`config.mk`:
```
export PLATFORM = ihp-sg13g2
export DESIGN_NAME = limber_gnrl_rand_pack
export DESIGN_NICKNAME = d
export VERILOG_FILES = /design/src/rtl/limber_gnrl_rand_pack_pkg.sv /design/src/rtl/limber_gnrl_fifo.sv /design/src/rtl/limber_gnrl_rand_pack.sv
export SDC_FILE = /design/constraint.sdc
export NUM_CORES = 1
export LEC_CHECK = 0
export ABC_AREA = 1
export BUFFER_PORTS_ARGS = -buffer_cell sg13g2_buf_1
export CAP_MARGIN = 0
export CELL_PAD_IN_SITES_DETAIL_PLACEMENT = 0
export CELL_PAD_IN_SITES_GLOBAL_PLACEMENT = 2
export CORE_MARGIN = 20
export CORE_UTILIZATION = 45
export CTS_CLUSTER_DIAMETER = 50
export DETAILED_ROUTE_END_ITERATION = 10
export PLACE_DENSITY_LB_ADDON = 0.1
export SLEW_MARGIN = 20
export SYNTH_ARGS = -nofsm -noshare
export SYNTH_HDL_FRONTEND = slang
export SYNTH_HIERARCHICAL = 1
export SYNTH_SLANG_ARGS = --single-unit
```
`constraint.sdc`:
```
create_clock -name i_clk -period 4.75 [get_ports i_clk]
set_input_delay 0.2375 -clock i_clk [delete_from_list [all_inputs] [get_ports i_clk]]
set_output_delay 0.2375 -clock i_clk [all_outputs]
set_load 0.005 [all_outputs]
```
`src/rtl/limber_gnrl_rand_pack_pkg.sv`:
```
// Shared helpers for the random-word packer: width calculation, lane count
// and parameter legality checks.
package limber_gnrl_rand_pack_pkg;

  // Ceiling log2; returns 0 for n <= 1.
  function automatic int unsigned clog2_f(input int unsigned n);
    int unsigned r;
    r = 0;
    for (int unsigned v = 1; v < n; v = v << 1) r++;
    return r;
  endfunction

  // Counter width that is never zero, so a 1-state counter still has a bit.
  function automatic int unsigned width_f(input int unsigned n);
    return (clog2_f(n) == 0) ? 1 : clog2_f(n);
  endfunction

  function automatic int unsigned lanes_f(input int unsigned word_len,
                                          input int unsigned rand_len);
    return word_len / rand_len;
  endfunction

  function automatic bit is_pow2(input int unsigned n);
    return (n != 0) && ((n & (n - 1)) == 0);
  endfunction

  function automatic bit pack_params_ok(input int unsigned rand_len,
                                        input int unsigned word_len,
                                        input int unsigned decorr,
                                        input int unsigned fifo_depth);
    return (rand_len >= 1) && (word_len >= rand_len) &&
           ((word_len % rand_len) == 0) && (decorr >= 1) &&
           (fifo_depth >= 2) && is_pow2(fifo_depth);
  endfunction

endpackage

```
`src/rtl/limber_gnrl_fifo.sv`:
```
// Synchronous first-word-fall-through FIFO. Pointers carry one wrap bit so
// full and empty are distinguished without a separate counter. The head word
// reads as zero while the FIFO is empty.
module limber_gnrl_fifo
  import limber_gnrl_rand_pack_pkg::*;
#(
  parameter int unsigned WIDTH = 32,
  parameter int unsigned DEPTH = 4
) (
  input  logic                       i_clk,
  input  logic                       i_rst,
  input  logic                       i_push,
  input  logic [WIDTH-1:0]           i_wdata,
  input  logic                       i_pop,
  output logic [WIDTH-1:0]           o_rdata,
  output logic                       o_full,
  output logic                       o_empty,
  output logic [$clog2(DEPTH+1)-1:0] o_level
);

  localparam int unsigned AW   = clog2_f(DEPTH);
  localparam int unsigned LVLW = $clog2(DEPTH + 1);

  logic [WIDTH-1:0] mem_q [DEPTH];
  logic [WIDTH-1:0] mem_d [DEPTH];
  logic [AW:0]      wr_q, wr_d;
  logic [AW:0]      rd_q, rd_d;
  logic             do_push, do_pop;

  // Status flags, head word and occupancy from the pointer pair.
  always_comb begin
    o_empty = (wr_q == rd_q);
    o_full  = (wr_q[AW-1:0] == rd_q[AW-1:0]) && (wr_q[AW] != rd_q[AW]);
    o_rdata = o_empty ? '0 : mem_q[rd_q[AW-1:0]];
    o_level = LVLW'(wr_q - rd_q);
  end

  // A push into a full FIFO is only taken when the head is popped on the same edge.
  always_comb begin
    do_pop  = i_pop && !o_empty;
    do_push = i_push && (!o_full || do_pop);
    mem_d   = mem_q;
    wr_d    = wr_q;
    rd_d    = rd_q;
    if (do_push) begin
      mem_d[wr_q[AW-1:0]] = i_wdata;
      wr_d                = wr_q + 1'b1;
    end
    if (do_pop) begin
      rd_d = rd_q + 1'b1;
    end
  end

  // Storage and pointer registers.
  always_ff @(posedge i_clk or posedge i_rst) begin
    if (i_rst) begin
      for (int unsigned i = 0; i < DEPTH; i++) mem_q[i] <= '0;
      wr_q <= '0;
      rd_q <= '0;
    end else begin
      mem_q <= mem_d;
      wr_q  <= wr_d;
      rd_q  <= rd_d;
    end
  end

endmodule

```
`src/rtl/limber_gnrl_rand_pack.sv`:
```
// Samples the LFSR output every DECORR enabled cycles, packs LANES samples
// MSB-first into a word and queues completed words in a FWFT FIFO.
module limber_gnrl_rand_pack
  import limber_gnrl_rand_pack_pkg::*;
#(
  parameter int unsigned RAND_LEN   = 8,
  parameter int unsigned WORD_LEN   = 32,
  parameter int unsigned DECORR     = 8,
  parameter int unsigned FIFO_DEPTH = 4
) (
  input  logic                            i_clk,
  input  logic                            i_rst,
  input  logic [RAND_LEN-1:0]             i_rand,
  input  logic                            i_seed_wen,
  input  logic                            i_en,
  input  logic                            i_clr,
  output logic                            o_valid,
  input  logic                            i_ready,
  output logic [WORD_LEN-1:0]             o_data,
  output logic [$clog2(FIFO_DEPTH+1)-1:0] o_level,
  output logic                            o_drop
);

  localparam int unsigned LANES = lanes_f(WORD_LEN, RAND_LEN);
  localparam int unsigned CW    = width_f(DECORR);
  localparam int unsigned LW    = width_f(LANES);

  if (!pack_params_ok(RAND_LEN, WORD_LEN, DECORR, FIFO_DEPTH)) begin : g_bad_params
    $error("limber_gnrl_rand_pack: illegal parameter combination");
  end

  logic [CW-1:0]                cnt_q, cnt_d;
  logic [LW-1:0]                lane_q, lane_d;
  logic [WORD_LEN-1:0]          sr_q, sr_d;
  logic                         drop_q, drop_d;
  logic [WORD_LEN+RAND_LEN-1:0] sr_cat;
  logic                         sample;
  logic                         push;
  logic                         pop;
  logic                         fifo_full;
  logic                         fifo_empty;

  // Sample counter, lane counter and shift register; the completed word is
  // the shifted value itself, so it enters the FIFO on the same edge.
  always_comb begin
    cnt_d  = cnt_q;
    lane_d = lane_q;
    sr_d   = sr_q;
    push   = 1'b0;
    sr_cat = {sr_q, i_rand};
    sample = i_en && !i_seed_wen && (cnt_q == CW'(DECORR - 1));
    if (i_seed_wen) begin
      cnt_d  = '0;
      lane_d = '0;
      sr_d   = '0;
    end else if (i_en) begin
      if (sample) begin
        cnt_d = '0;
        sr_d  = sr_cat[WORD_LEN-1:0];
        if (lane_q == LW'(LANES - 1)) begin
          lane_d = '0;
          push   = 1'b1;
        end else begin
          lane_d = lane_q + 1'b1;
        end
      end else begin
        cnt_d = cnt_q + 1'b1;
      end
    end
  end

  // Sticky drop flag; a drop on the same edge as a clear takes priority.
  always_comb begin
    pop    = o_valid && i_ready;
    drop_d = drop_q;
    if (push && fifo_full && !pop) begin
      drop_d = 1'b1;
    end else if (i_clr) begin
      drop_d = 1'b0;
    end
  end

  // Packer state registers.
  always_ff @(posedge i_clk or posedge i_rst) begin
    if (i_rst) begin
      cnt_q  <= '0;
      lane_q <= '0;
      sr_q   <= '0;
      drop_q <= 1'b0;
    end else begin
      cnt_q  <= cnt_d;
      lane_q <= lane_d;
      sr_q   <= sr_d;
      drop_q <= drop_d;
    end
  end

  limber_gnrl_fifo #(
    .WIDTH (WORD_LEN),
    .DEPTH (FIFO_DEPTH)
  ) u_fifo (
    .i_clk   (i_clk),
    .i_rst   (i_rst),
    .i_push  (push),
    .i_wdata (sr_cat[WORD_LEN-1:0]),
    .i_pop   (pop),
    .o_rdata (o_data),
    .o_full  (fifo_full),
    .o_empty (fifo_empty),
    .o_level (o_level)
  );

  // Output flags.
  always_comb begin
    o_valid = !fifo_empty;
    o_drop  = drop_q;
  end

endmodule

```
==> results of run 1 <==
[cells in the mapped netlist, drive strengths merged]
cell and count:
a221oi 32, mux2 1, nor2b 5, xor2 6
inv 45, nor3 4, nand3b 1, nor2 47
o21ai 35, xnor2 6, dfrbpq 164, nand3 54
nand2 293, and2 1, a21oi 36, buf 92
nand4 128, nand2b 1
[power by group]
group | internal [µW] | total, µW | switching (µW)
sequential | 1890 | 1900 | 11.2
combinational | 158 | 560 | 402
clock | 1000 | 1460 | 461
total | 3050 | 3920 | 874
[sequential cells by signal, indices dropped and copies added, names as in the netlist]
register,count
u_fifo/mem_q,128
sr_q,24
cnt_q,3
u_fifo/rd_q,3
u_fifo/wr_q,3
lane_q,2
o_drop,1
[area by class of cell]
class	count	area (µm²)
clock buffer	49	1504
clock inverter	4	21.77
fill	2052	17410
inverter	45	244.9
timing repair buffer	195	1415
sequential	164	8034
multi-input combinational	650	6661
[worst min-delay path, stage by stage]
cell and delay, ns:
buf_1 0.05, nand2b_1 0.06, nand2_1 0.04
[cell families (layout without fill, tap and decap cells)]
| logic type | count (synthesis) | count (layout) | synth area share (%) |
|---|---|---|---|
| buffers and inverters | 137 | 293 | 10.37 |
| AND/OR/NAND/NOR | 534 | 534 | 32.69 |
| XOR/XNOR | 12 | 12 | 1.062 |
| flip-flops | 164 | 164 | 49.00 |
| multiplexers | 1 | 1 | 0.1107 |
| AO/OA/AOI/OAI | 103 | 103 | 6.762 |
[routing by layer]
layer   vias to the layer above  global-route usage, %
Metal1                     3708                      -
Metal2                     3449                  20.92
Metal3                       90                  14.76
Metal4                        0               0.008138
Metal5                        -                      0
[metrics by stage]
| stage | instance area [µm²] | power, µW | cells |
|---|---|---|---|
| after detailed placement | 16360 | 2480 | 1054 |
| after CTS | 17880 | 3946 | 1107 |
| after global routing | 17880 | 4071 | 1107 |
| after global placement | 16360 | 2482 | 1054 |
| after floorplan | 16390 | 2290 | 951 |
| final | 17880 | 3923 | 1107 |
[worst paths after layout]
kind / startpoint / end / slack (ns)
min reg2reg: u_fifo/mem_q[72] / u_fifo/mem_q[72] / 0.29
min: i_clr / o_drop / 0.06
max: u_fifo/wr_q[1] / u_fifo/mem_q[127] / 2.38
max in group asynchronous: i_rst / u_fifo/mem_q[66] / 3.32
min in group asynchronous: i_rst / sr_q[6] / 0.20
max reg2reg: u_fifo/wr_q[1] / u_fifo/mem_q[127] / 2.38
==> results.yml, run 1 <==
min_path:
  hold_path_depth: 3
  hp-class: "in -> reg"
setup_path:
  cp_max_fo: 8
  worstSetupEndpointType: "register"
  worstPathArrival_ns: 2.62
  crit_top_cell: "buf_1"
  critical_path.max_stage_delay_ns: 0.32
  path_class: "reg -> reg"
  critPathRequiredTime_ns: 5.00
  rr_worst_depth: 12
  crit_cells: 12
  critPathLaunchType: "register"
  crit_family: "simple AND/OR/NAND/NOR gates"
  crit_slowest_cell: "buf_1"
  path_cells: "xnor2_1, nand2_1, nor2_1, nor2b_1, inv_1, nand3_1, buf_1, nand3_1, buf_1, buf_1, nand2_2, nand2_2"
  cp_num_buf_inv: 4
timing:
  rsz0062_at_grt: "false"
  fin_crit_sh_pct: 49.81
  slew_violations: 0
  worst_pin_slew_ns: 0.5549
  fin_skew_ns: 0.004936
  min_period_ns: 2.366
  finalSetupTns_ns: 0
  fmax_mhz: 422.6
  drv_fanout: 1
  finalSetupViolCount: 0
  setup_ws_ns: 2.384
  max-slew-margin-rel_pct: 77.87
  holdWs_ns: 0.05656
  hold_violations: 0
yosys:
  syn-num-nets: 965
  yosysWarnings: 4
  synth_top_area_share_pct: 49.00
  yosys_register_bits: 164
  synth.distinct_cells: 24
  synth_area_leaders: "dfrbpq_1, nand2_2, nand4_1"
  seq_area_frac_synth_pct: 49.00
  netlist_area_mm2: 0.01639
  synth_area_leader_cell: "dfrbpq_1"
  syn_area_per_cell_um2: 17.24
  synthCells: 951
final_layout:
  final_common_cell: "nand2_2"
  syn2layout_area_growth_pct: 9.064
  layout_common_cells: "nand2_2, buf_1, dfrbpq_1"
  drive_above_1_share_pct: 26.74
  nets: 1119
  fin_util_pct: 50.66
  antenna_cells: 0
route:
  drt-metal2-wl_um: 17900
  antenna_left: 0
  num_vias: 7247
  drt_iter0_markers: 332
  drc: 0
  top_layer: "Metal4"
  dr_wl_metal4_um: 505
  wl_metal3_um: 16350
  wl_per_cell_um: 31.39
  routed_wl_um: 34750
  dr.pass1.iters: 4
  viasPerCell: 6.547
clock_network:
  ctsResizeCount: 0
  cts_tree: "built"
  numCtsBuffers: 49
  path_clk_slew_ns: 0.03
  cts.sinks: 164
  cts_root_buf: "buf_8"
  clk_latency_ns: 0.37
  h-tree-depth: 5
  clock_path_buffers: 3
  cts_hold_buf: 0
  postCtsSetupBuffers: 0
power:
  peakVddDrop_mv: 3.758
  cellPowerDensity_mw_per_mm2: 219.4
  power.leakage_uw: 1.188
placed_design:
  io_buffers: 50
  gp_congestion: 0.4985
  place_ws_ns: 2.363
  dp_hpwl_um: 26440
floorplan:
  rows: 49
  die-area_mm2: 0.05330
  dieHeight_um: 230.9
  start_util_pct: 46.45
  fp.coreArea_mm2: 0.03530
  ios: 51
  die_w_um: 230.9
  num_tap_cells: 0
global_routing:
  grt_max_degree: 17
  grt_pass1_wl_um: 54270
  grt-ovfl-total: 0
  antenna_found_initial: 0
  grt_pass1_vias: 7775
  grt_use_total_pct: 8.766
run_status:
  status: "finished with violations"
  failed_checks: "fanout limit"
job:
  drv_cap: 0
(Power assumes the default switching activity.)
==> run 2: changes to the inputs <==
--- a/config.mk
+++ b/config.mk
@@ -5,13 +5,13 @@
 export SDC_FILE = /design/constraint.sdc
 export NUM_CORES = 1
 export LEC_CHECK = 0
-export ABC_AREA = 1
+export ABC_AREA = 0
 export BUFFER_PORTS_ARGS = -buffer_cell sg13g2_buf_1
 export CAP_MARGIN = 0
 export CELL_PAD_IN_SITES_DETAIL_PLACEMENT = 0
 export CELL_PAD_IN_SITES_GLOBAL_PLACEMENT = 2
 export CORE_MARGIN = 20
-export CORE_UTILIZATION = 45
+export CORE_UTILIZATION = 46
 export CTS_CLUSTER_DIAMETER = 50
 export DETAILED_ROUTE_END_ITERATION = 10
 export PLACE_DENSITY_LB_ADDON = 0.1
==> constraint.sdc (replaced) <==
create_clock -name i_clk -period 2.43 [get_ports i_clk]
set_input_delay 0.1215 -clock i_clk [delete_from_list [all_inputs] [get_ports i_clk]]
set_output_delay 0.1215 -clock i_clk [all_outputs]
set_load 0.005 [all_outputs]
==> run 2 against run 1 <==
  * The flow still finishes with violations (fanout limit)
  * Register-to-register slack worse by 2.0 ns
  * Combinational power is 86% lower
  * Count of clock-buffer cells in the layout stayed put
  * Flip-flop and latch count stayed put
  * Sequential power is 93% higher
  * Worst hold slack worse by 0.032 ns
  * Critical path depth is 5 lower
  * Via count is 38% lower
  * Critical path type is now reg -> out
  * Critical endpoint is now o_data[11]
==> results.yml, run 2 <==
route:
  num_vias: 4459
  wl_per_cell_um: 34.61
  routed_wl_um: 23190
  drc: 0
  drt_iter0_markers: 164
  dr.pass1.iters: 4
  viasPerCell: 6.655
  antenna_left: 0
floorplan:
  rows: 45
  num_tap_cells: 0
  die-area_mm2: 0.04583
  ios: 51
  fp.coreArea_mm2: 0.02956
  start_util_pct: 47.16
  die_w_um: 214.1
  dieHeight_um: 214.1
timing:
  rsz0062_at_grt: "false"
  fmax_mhz: 459.2
  finalSetupTns_ns: 0
  hold_violations: 0
  min_period_ns: 2.178
  slew_violations: 0
  max-slew-margin-rel_pct: 81.70
  fin_skew_ns: 0.004992
  fin_crit_sh_pct: 89.61
  worst_pin_slew_ns: 0.4590
  finalSetupViolCount: 0
  drv_fanout: 1
power:
  peakVddDrop_mv: 6.508
  power.leakage_uw: 0.9821
  cellPowerDensity_mw_per_mm2: 419.7
yosys:
  netlist_area_mm2: 0.01394
  synth_area_leaders: "dfrbpq_1, mux2_1, mux4_1"
  synthCells: 526
  synth_flop_cell: "dfrbpq_1"
  syn-num-nets: 540
  yosysWarnings: 4
  synth_area_leader_cell: "dfrbpq_1"
  synth_top_area_share_pct: 57.63
  synth.distinct_cells: 26
  synth_most_common_cell: "dfrbpq_1"
  synth_commonest_cells: "dfrbpq_1, mux2_1, and2_1, mux4_1, inv_1"
  syn_area_per_cell_um2: 26.50
  seq_area_frac_synth_pct: 57.63
  yosys_register_bits: 164
setup_path:
  crit_slowest_cell: "mux4_1"
  critPathRequiredTime_ns: 2.31
  crit_top_cell: "buf_1"
  path_cells: "buf_1, buf_1, buf_1, buf_2, mux4_1, and2_1, buf_1"
  cp_max_fo: 6
  critPathLaunchType: "register"
  r2r_slack_ns: 0.35
  critical_path.max_stage_delay_ns: 0.30
  worstSetupEndpointType: "primary output"
  path_class: "reg -> out"
  worstPathArrival_ns: 2.06
placed_design:
  dp_hpwl_um: 16850
  placed_cell_area_mm2: 0.01404
  gp_congestion: 0.4897
  io_buffers: 50
global_routing:
  grt-ovfl-total: 0
  grt_use_total_pct: 7.108
  grt_max_degree: 17
  grt_pass1_wl_um: 36860
  antenna_found_initial: 0
  grt_pass1_vias: 5198
final_layout:
  top_regs: "u_fifo/mem_q: 128 flops, sr_q: 24 flops"
  layout_common_cells: "dfrbpq_1, mux2_1, buf_1"
  final_common_cell: "dfrbpq_1"
  nets: 682
  syn2layout_area_growth_pct: 12.38
  fin_area_mm2: 0.01567
  antenna_cells: 0
  multi_input_area_mm2: 0.004919
  top_register: "u_fifo/mem_q"
  drive_above_1_share_pct: 8.358
  fill_cells: 1504
  regArea_mm2: 0.008034
  largest_reg_flops: 128
clock_network:
  clock_path_buffers: 3
  cts_root_buf: "buf_8"
  cts.sinks: 164
  postCtsSetupBuffers: 0
  cts_tree: "built"
  path_clk_slew_ns: 0.03
  h-tree-depth: 5
  numCtsBuffers: 49
  clk_latency_ns: 0.37
min_path:
  hp-class: "in -> reg"
run_status:
  status: "finished with violations"
  failed_checks: "fanout limit"
job:
  drv_cap: 0
[run 2: cell types whose count changed after synthesis, moves of 23 or more]
cell / delta
a21oi_1: -34
nand4_1: -124
and2_1: +31
nand3_1: -50
buf_1: -31
a221oi_1: -32
nor2_1: -37
a21o_1: +23
mux2_1: +128
nand2_1: -42
mux4_1: +32
nand2_2: -243
o21ai_1: -34
[run 2: what timing repair did]
item / 4_1_cts / 5_1_grt
setup endpoints to repair: 0 / 5
hold buffers: 6 / 0
endpoints found under the hold margin: 9 / 0
gates resized for setup: 0 / 1
[run 2: critical path, delay by kind of cell, from the launching register on]
| kind | cells | cell delay [ns] |
|---|---|---|
| buffers and inverters | 5 | 1.10 |
| muxes | 1 | 0.30 |
| DFF | 1 | 0.19 |
| and+or+nand+nor | 1 | 0.09 |
[run 2: path summary, 6_finish.rpt]
| check | cells after the start | end | startpoint |
|---|---|---|---|
| max in group asynchronous | 5 | u_fifo/rd_q[2] | i_rst |
| min in group asynchronous | 2 | u_fifo/mem_q[43] | i_rst |
| min reg2reg | 1 | u_fifo/wr_q[2] | u_fifo/wr_q[2] |
| max reg2reg | 9 | u_fifo/mem_q[107] | u_fifo/rd_q[2] |
| min | 2 | u_fifo/mem_q[39] | i_rand[7] |
| max | 7 | o_data[11] | u_fifo/rd_q[0] |
[run 2: cell type report]
| cell class | instances | share of cell area (%) |
|---|---|---|
| Sequential cell | 164 | 51.29 |
| Multi-Input combinational cell | 291 | 31.40 |
| Clock buffer | 49 | 9.602 |
| Timing Repair Buffer | 132 | 6.521 |
| Clock inverter | 4 | 0.1390 |
| Inverter | 30 | 1.054 |
[run 2: kinds of logic after synthesis]
logic type / after synthesis / synth area share (%)
AOI/OAI and AO/OA: 26 / 2.291
buffers and inverters: 71 / 7.081
DFF: 164 / 57.63
xor gates and xnor gates: 16 / 1.666
muxes: 161 / 25.54
and+or+nand+nor: 88 / 5.792
[run 2: through the flow]
| stage | power, µW | std cells | util [%] | hold WS (ns) | setup slack (ns) |
|---|---|---|---|---|---|
| 6_report | 6574 | 670 | 53.00 | 0.02439 | 0.2524 |
| 5_1_grt | 6732 | 670 | 53.00 | 0.006616 | 0.06568 |
| 4_1_cts | 6604 | 670 | 53.00 | 0.004955 | 0.05147 |
| 3_5_place_dp | 3763 | 611 | 47.50 | 0.2828 | 0.3247 |
| 3_3_place_gp | 3761 | 611 | 47.50 | 0.2770 | 0.4478 |
| 2_1_floorplan | 3737 | 526 | - | 0.2273 | 0.5710 |
[run 2: where the power goes]
group | total (µW) | switching (µW) | internal (µW)
combinational | 76.2 | 56.2 | 19.9
clock | 2840 | 881 | 1960
sequential | 3660 | 2.58 | 3660
[run 2: metal layers]
layer	routed length, µm	global-route usage, %	up-vias
Metal1	-	-	2314
Metal2	12460	17.43	2133
Metal3	10620	11.61	12
Metal4	110	0.01949	0
Metal5	0	0	-
==> run 3: changes to the inputs <==
--- a/config.mk
+++ b/config.mk
@@ -11,12 +11,10 @@
 export CELL_PAD_IN_SITES_DETAIL_PLACEMENT = 0
 export CELL_PAD_IN_SITES_GLOBAL_PLACEMENT = 2
 export CORE_MARGIN = 20
-export CORE_UTILIZATION = 46
+export CORE_UTILIZATION = 45
 export CTS_CLUSTER_DIAMETER = 50
 export DETAILED_ROUTE_END_ITERATION = 10
 export PLACE_DENSITY_LB_ADDON = 0.1
-export SLEW_MARGIN = 20
 export SYNTH_ARGS = -nofsm -noshare
 export SYNTH_HDL_FRONTEND = slang
-export SYNTH_HIERARCHICAL = 1
 export SYNTH_SLANG_ARGS = --single-unit
==> run 3 against run 2 <==
  * The flow still finishes with violations (fanout limit)
  * Via count shrank 1.9%
  * First-iteration DRC count decreased by 9.8%
  * Sequential power grew 1%
  * Global-route usage grew 0.074 points
  * Core utilization increased by 0.29 points
  * Synthesized cell count is 1.7% lower
  * Design area did not move
  * Count of clock-buffer cells in the layout unchanged
==> results.yml, run 3 <==
timing:
  finalSetupTns_ns: 0
  fmax_mhz: 499.6
  fin_skew_ns: 0.009182
  worst_pin_slew_ns: 0.6183
  finalSetupViolCount: 0
  rsz0062_at_grt: "false"
  drv_fanout: 1
  min_period_ns: 2.002
  slew_violations: 0
  max-slew-margin-rel_pct: 75.34
  hold_violations: 0
  fin_crit_sh_pct: 82.37
run_status:
  failed_checks: "fanout limit"
  status: "finished with violations"
floorplan:
  die_w_um: 213.1
  fp.coreArea_mm2: 0.02939
  rows: 45
  ios: 51
  dieHeight_um: 213.1
  die-area_mm2: 0.04541
  num_tap_cells: 0
  start_util_pct: 45.87
yosys:
  yosysWarnings: 1
  synth_area_leader_cell: "dfrbpq_1"
  syn_area_per_cell_um2: 26.08
  synth_commonest_cells: "dfrbpq_1, mux2_1, nand2_1"
  synthCells: 517
  synth.distinct_cells: 25
  yosys_register_bits: 164
  seq_area_frac_synth_pct: 59.59
  netlist_area_mm2: 0.01348
  synth_flop_cell: "dfrbpq_1"
  synth_most_common_cell: "dfrbpq_1"
  synth_top_area_share_pct: 59.59
  syn-num-nets: 531
  synth_area_leaders: "dfrbpq_1, mux2_1, mux4_1"
final_layout:
  layout_common_cells: "dfrbpq_1, mux2_1, buf_1"
  top_regs: "u_fifo.mem_q: 128 flops, sr_q: 24 flops"
  top_register: "u_fifo.mem_q"
  nets: 682
  regArea_mm2: 0.008034
  largest_reg_flops: 128
  fin_util_pct: 53.30
  syn2layout_area_growth_pct: 16.19
  antenna_cells: 0
  drive_above_1_share_pct: 9.254
  multi_input_area_mm2: 0.004968
  fill_cells: 1532
  final_common_cell: "dfrbpq_1"
power:
  peakVddDrop_mv: 4.313
  swShare_pct: 16.95
  clkPwrFrac_pct: 37.6
  p_sw_uw: 1284
  power.leakage_uw: 0.9670
  p_int_uw: 6290
  cellPowerDensity_mw_per_mm2: 483.5
  combPwrFrac_pct: 13.4
  seqPwrFrac_pct: 49.0
setup_path:
  worstPathArrival_ns: 1.88
  rr_worst_depth: 6
  critical_path.max_stage_delay_ns: 0.44
  critPathRequiredTime_ns: 2.31
  crit_top_cell: "buf_1"
  crit_slowest_cell: "buf_1"
  critPathLaunchType: "register"
  cp_max_fo: 8
  path_class: "reg -> out"
  worstSetupEndpointType: "primary output"
  path_cells: "buf_1, buf_1, mux4_1, and2_1, buf_1"
global_routing:
  grt_busiest_layer: "Metal2"
  use_metal4_pct: 0
  grt_use_total_pct: 7.183
  grt_max_degree: 17
  antenna_found_initial: 0
  metal3_usage_pct: 12.01
  grt_pass1_vias: 5150
  grt_use_metal2_pct: 17.28
  grt_pass1_wl_um: 36800
  grt-ovfl-total: 0
route:
  num_vias: 4373
  dr.pass1.iters: 4
  antenna_left: 0
  drt_iter0_markers: 148
  drc: 0
  viasPerCell: 6.527
  wl_per_cell_um: 34.95
  routed_wl_um: 23420
clock_network:
  postCtsSetupBuffers: 0
  clk_latency_ns: 0.38
  clock_path_buffers: 3
  h-tree-depth: 5
  cts_tree: "built"
  numCtsBuffers: 49
  cts_root_buf: "buf_8"
  cts.sinks: 164
  ctsResizeCount: 0
  path_clk_slew_ns: 0.03
  cts_hold_buf: 10
placed_design:
  dp_hpwl_um: 16880
  io_buffers: 50
  gp_congestion: 0.4879
min_path:
  hold_path_depth: 3
  hp-class: "in -> reg"
job:
  drv_cap: 0
-- run 3: cell count changes in the layout (fill, tap and decap cells not counted), sizes merged, moves of 3 or more --
cell | before | now
nand2 | 8 | 53
inv | 34 | 7
a21o | 23 | 0
a21oi | 2 | 24
nor3 | 24 | 2
dlygate4sd3 | 6 | 10
nor4 | 0 | 3
-- run 3: per-stage QoR --
| stage | area [µm²] | power (µW) | hold slack (ns) | std cells | setup WS (ns) |
|---|---|---|---|---|---|
| 6_report | 15670 | 7574 | 0.01764 | 670 | 0.4283 |
| 5_1_grt | 15670 | 7772 | 0.01175 | 670 | 0.2738 |
| 4_1_cts | 15670 | 7612 | 0.004152 | 670 | 0.3640 |
| 3_5_place_dp | 13980 | 4760 | 0.2897 | 607 | 0.5268 |
| 3_3_place_gp | 13980 | 4763 | 0.2837 | 607 | 0.5857 |
| 2_1_floorplan | 13480 | 4602 | 0.2273 | 517 | 0.6796 |
-- run 3: cell families after synthesis --
family          count (synthesis)  synth area share, %
simple gates                  109                6.998
buf+inv                        41                3.566
mux                           160                26.27
compound gates                 26                1.749
flops                         164                59.59
xor+xnor                       17                1.830
-- run 3: layout make-up --
cell class | instances | area share, %
sequential | 164 | 51.29
timing repair buffer | 138 | 7.146
multi-input combinational | 312 | 31.71
clock buffer | 49 | 9.602
clock inverter | 4 | 0.1390
inverter | 3 | 0.1158
-- run 3: worst paths after layout --
check                                    start               end  slack (ns)
worst max register to register        cnt_q[0]  u_fifo.mem_q[14]        0.62
worst min register to register  u_fifo.rd_q[2]    u_fifo.rd_q[2]        0.29
worst min-delay path                 i_rand[5]           sr_q[5]        0.02
min in group asynchronous                i_rst  u_fifo.mem_q[68]        0.09
max in group asynchronous                i_rst  u_fifo.mem_q[25]        1.61
worst max-delay path            u_fifo.rd_q[0]        o_data[16]        0.43
-- run 3: critical path, delay by kind of cell (launching register included) --
kind	cells	cell delay, ns
muxes	1	0.34
and+or+nand+nor	1	0.09
DFF	1	0.22
buffers and inverters	3	0.87
-- run 3: metal layers --
layer   wire length (µm)  share of wire [%]
Metal5                 0                  0
Metal4                46               0.20
Metal3             11050                 47
Metal2             12320                 53
-- run 3: power groups by stage --
stage	logic [µW]	clock network (µW)	registers, µW
3_5_place_dp	1020	0	3740
6_report	1020	2850	3710
5_1_grt	1070	2990	3710
4_1_cts	1030	2870	3710
3_3_place_gp	1020	0	3740
2_1_floorplan	861	0	3740
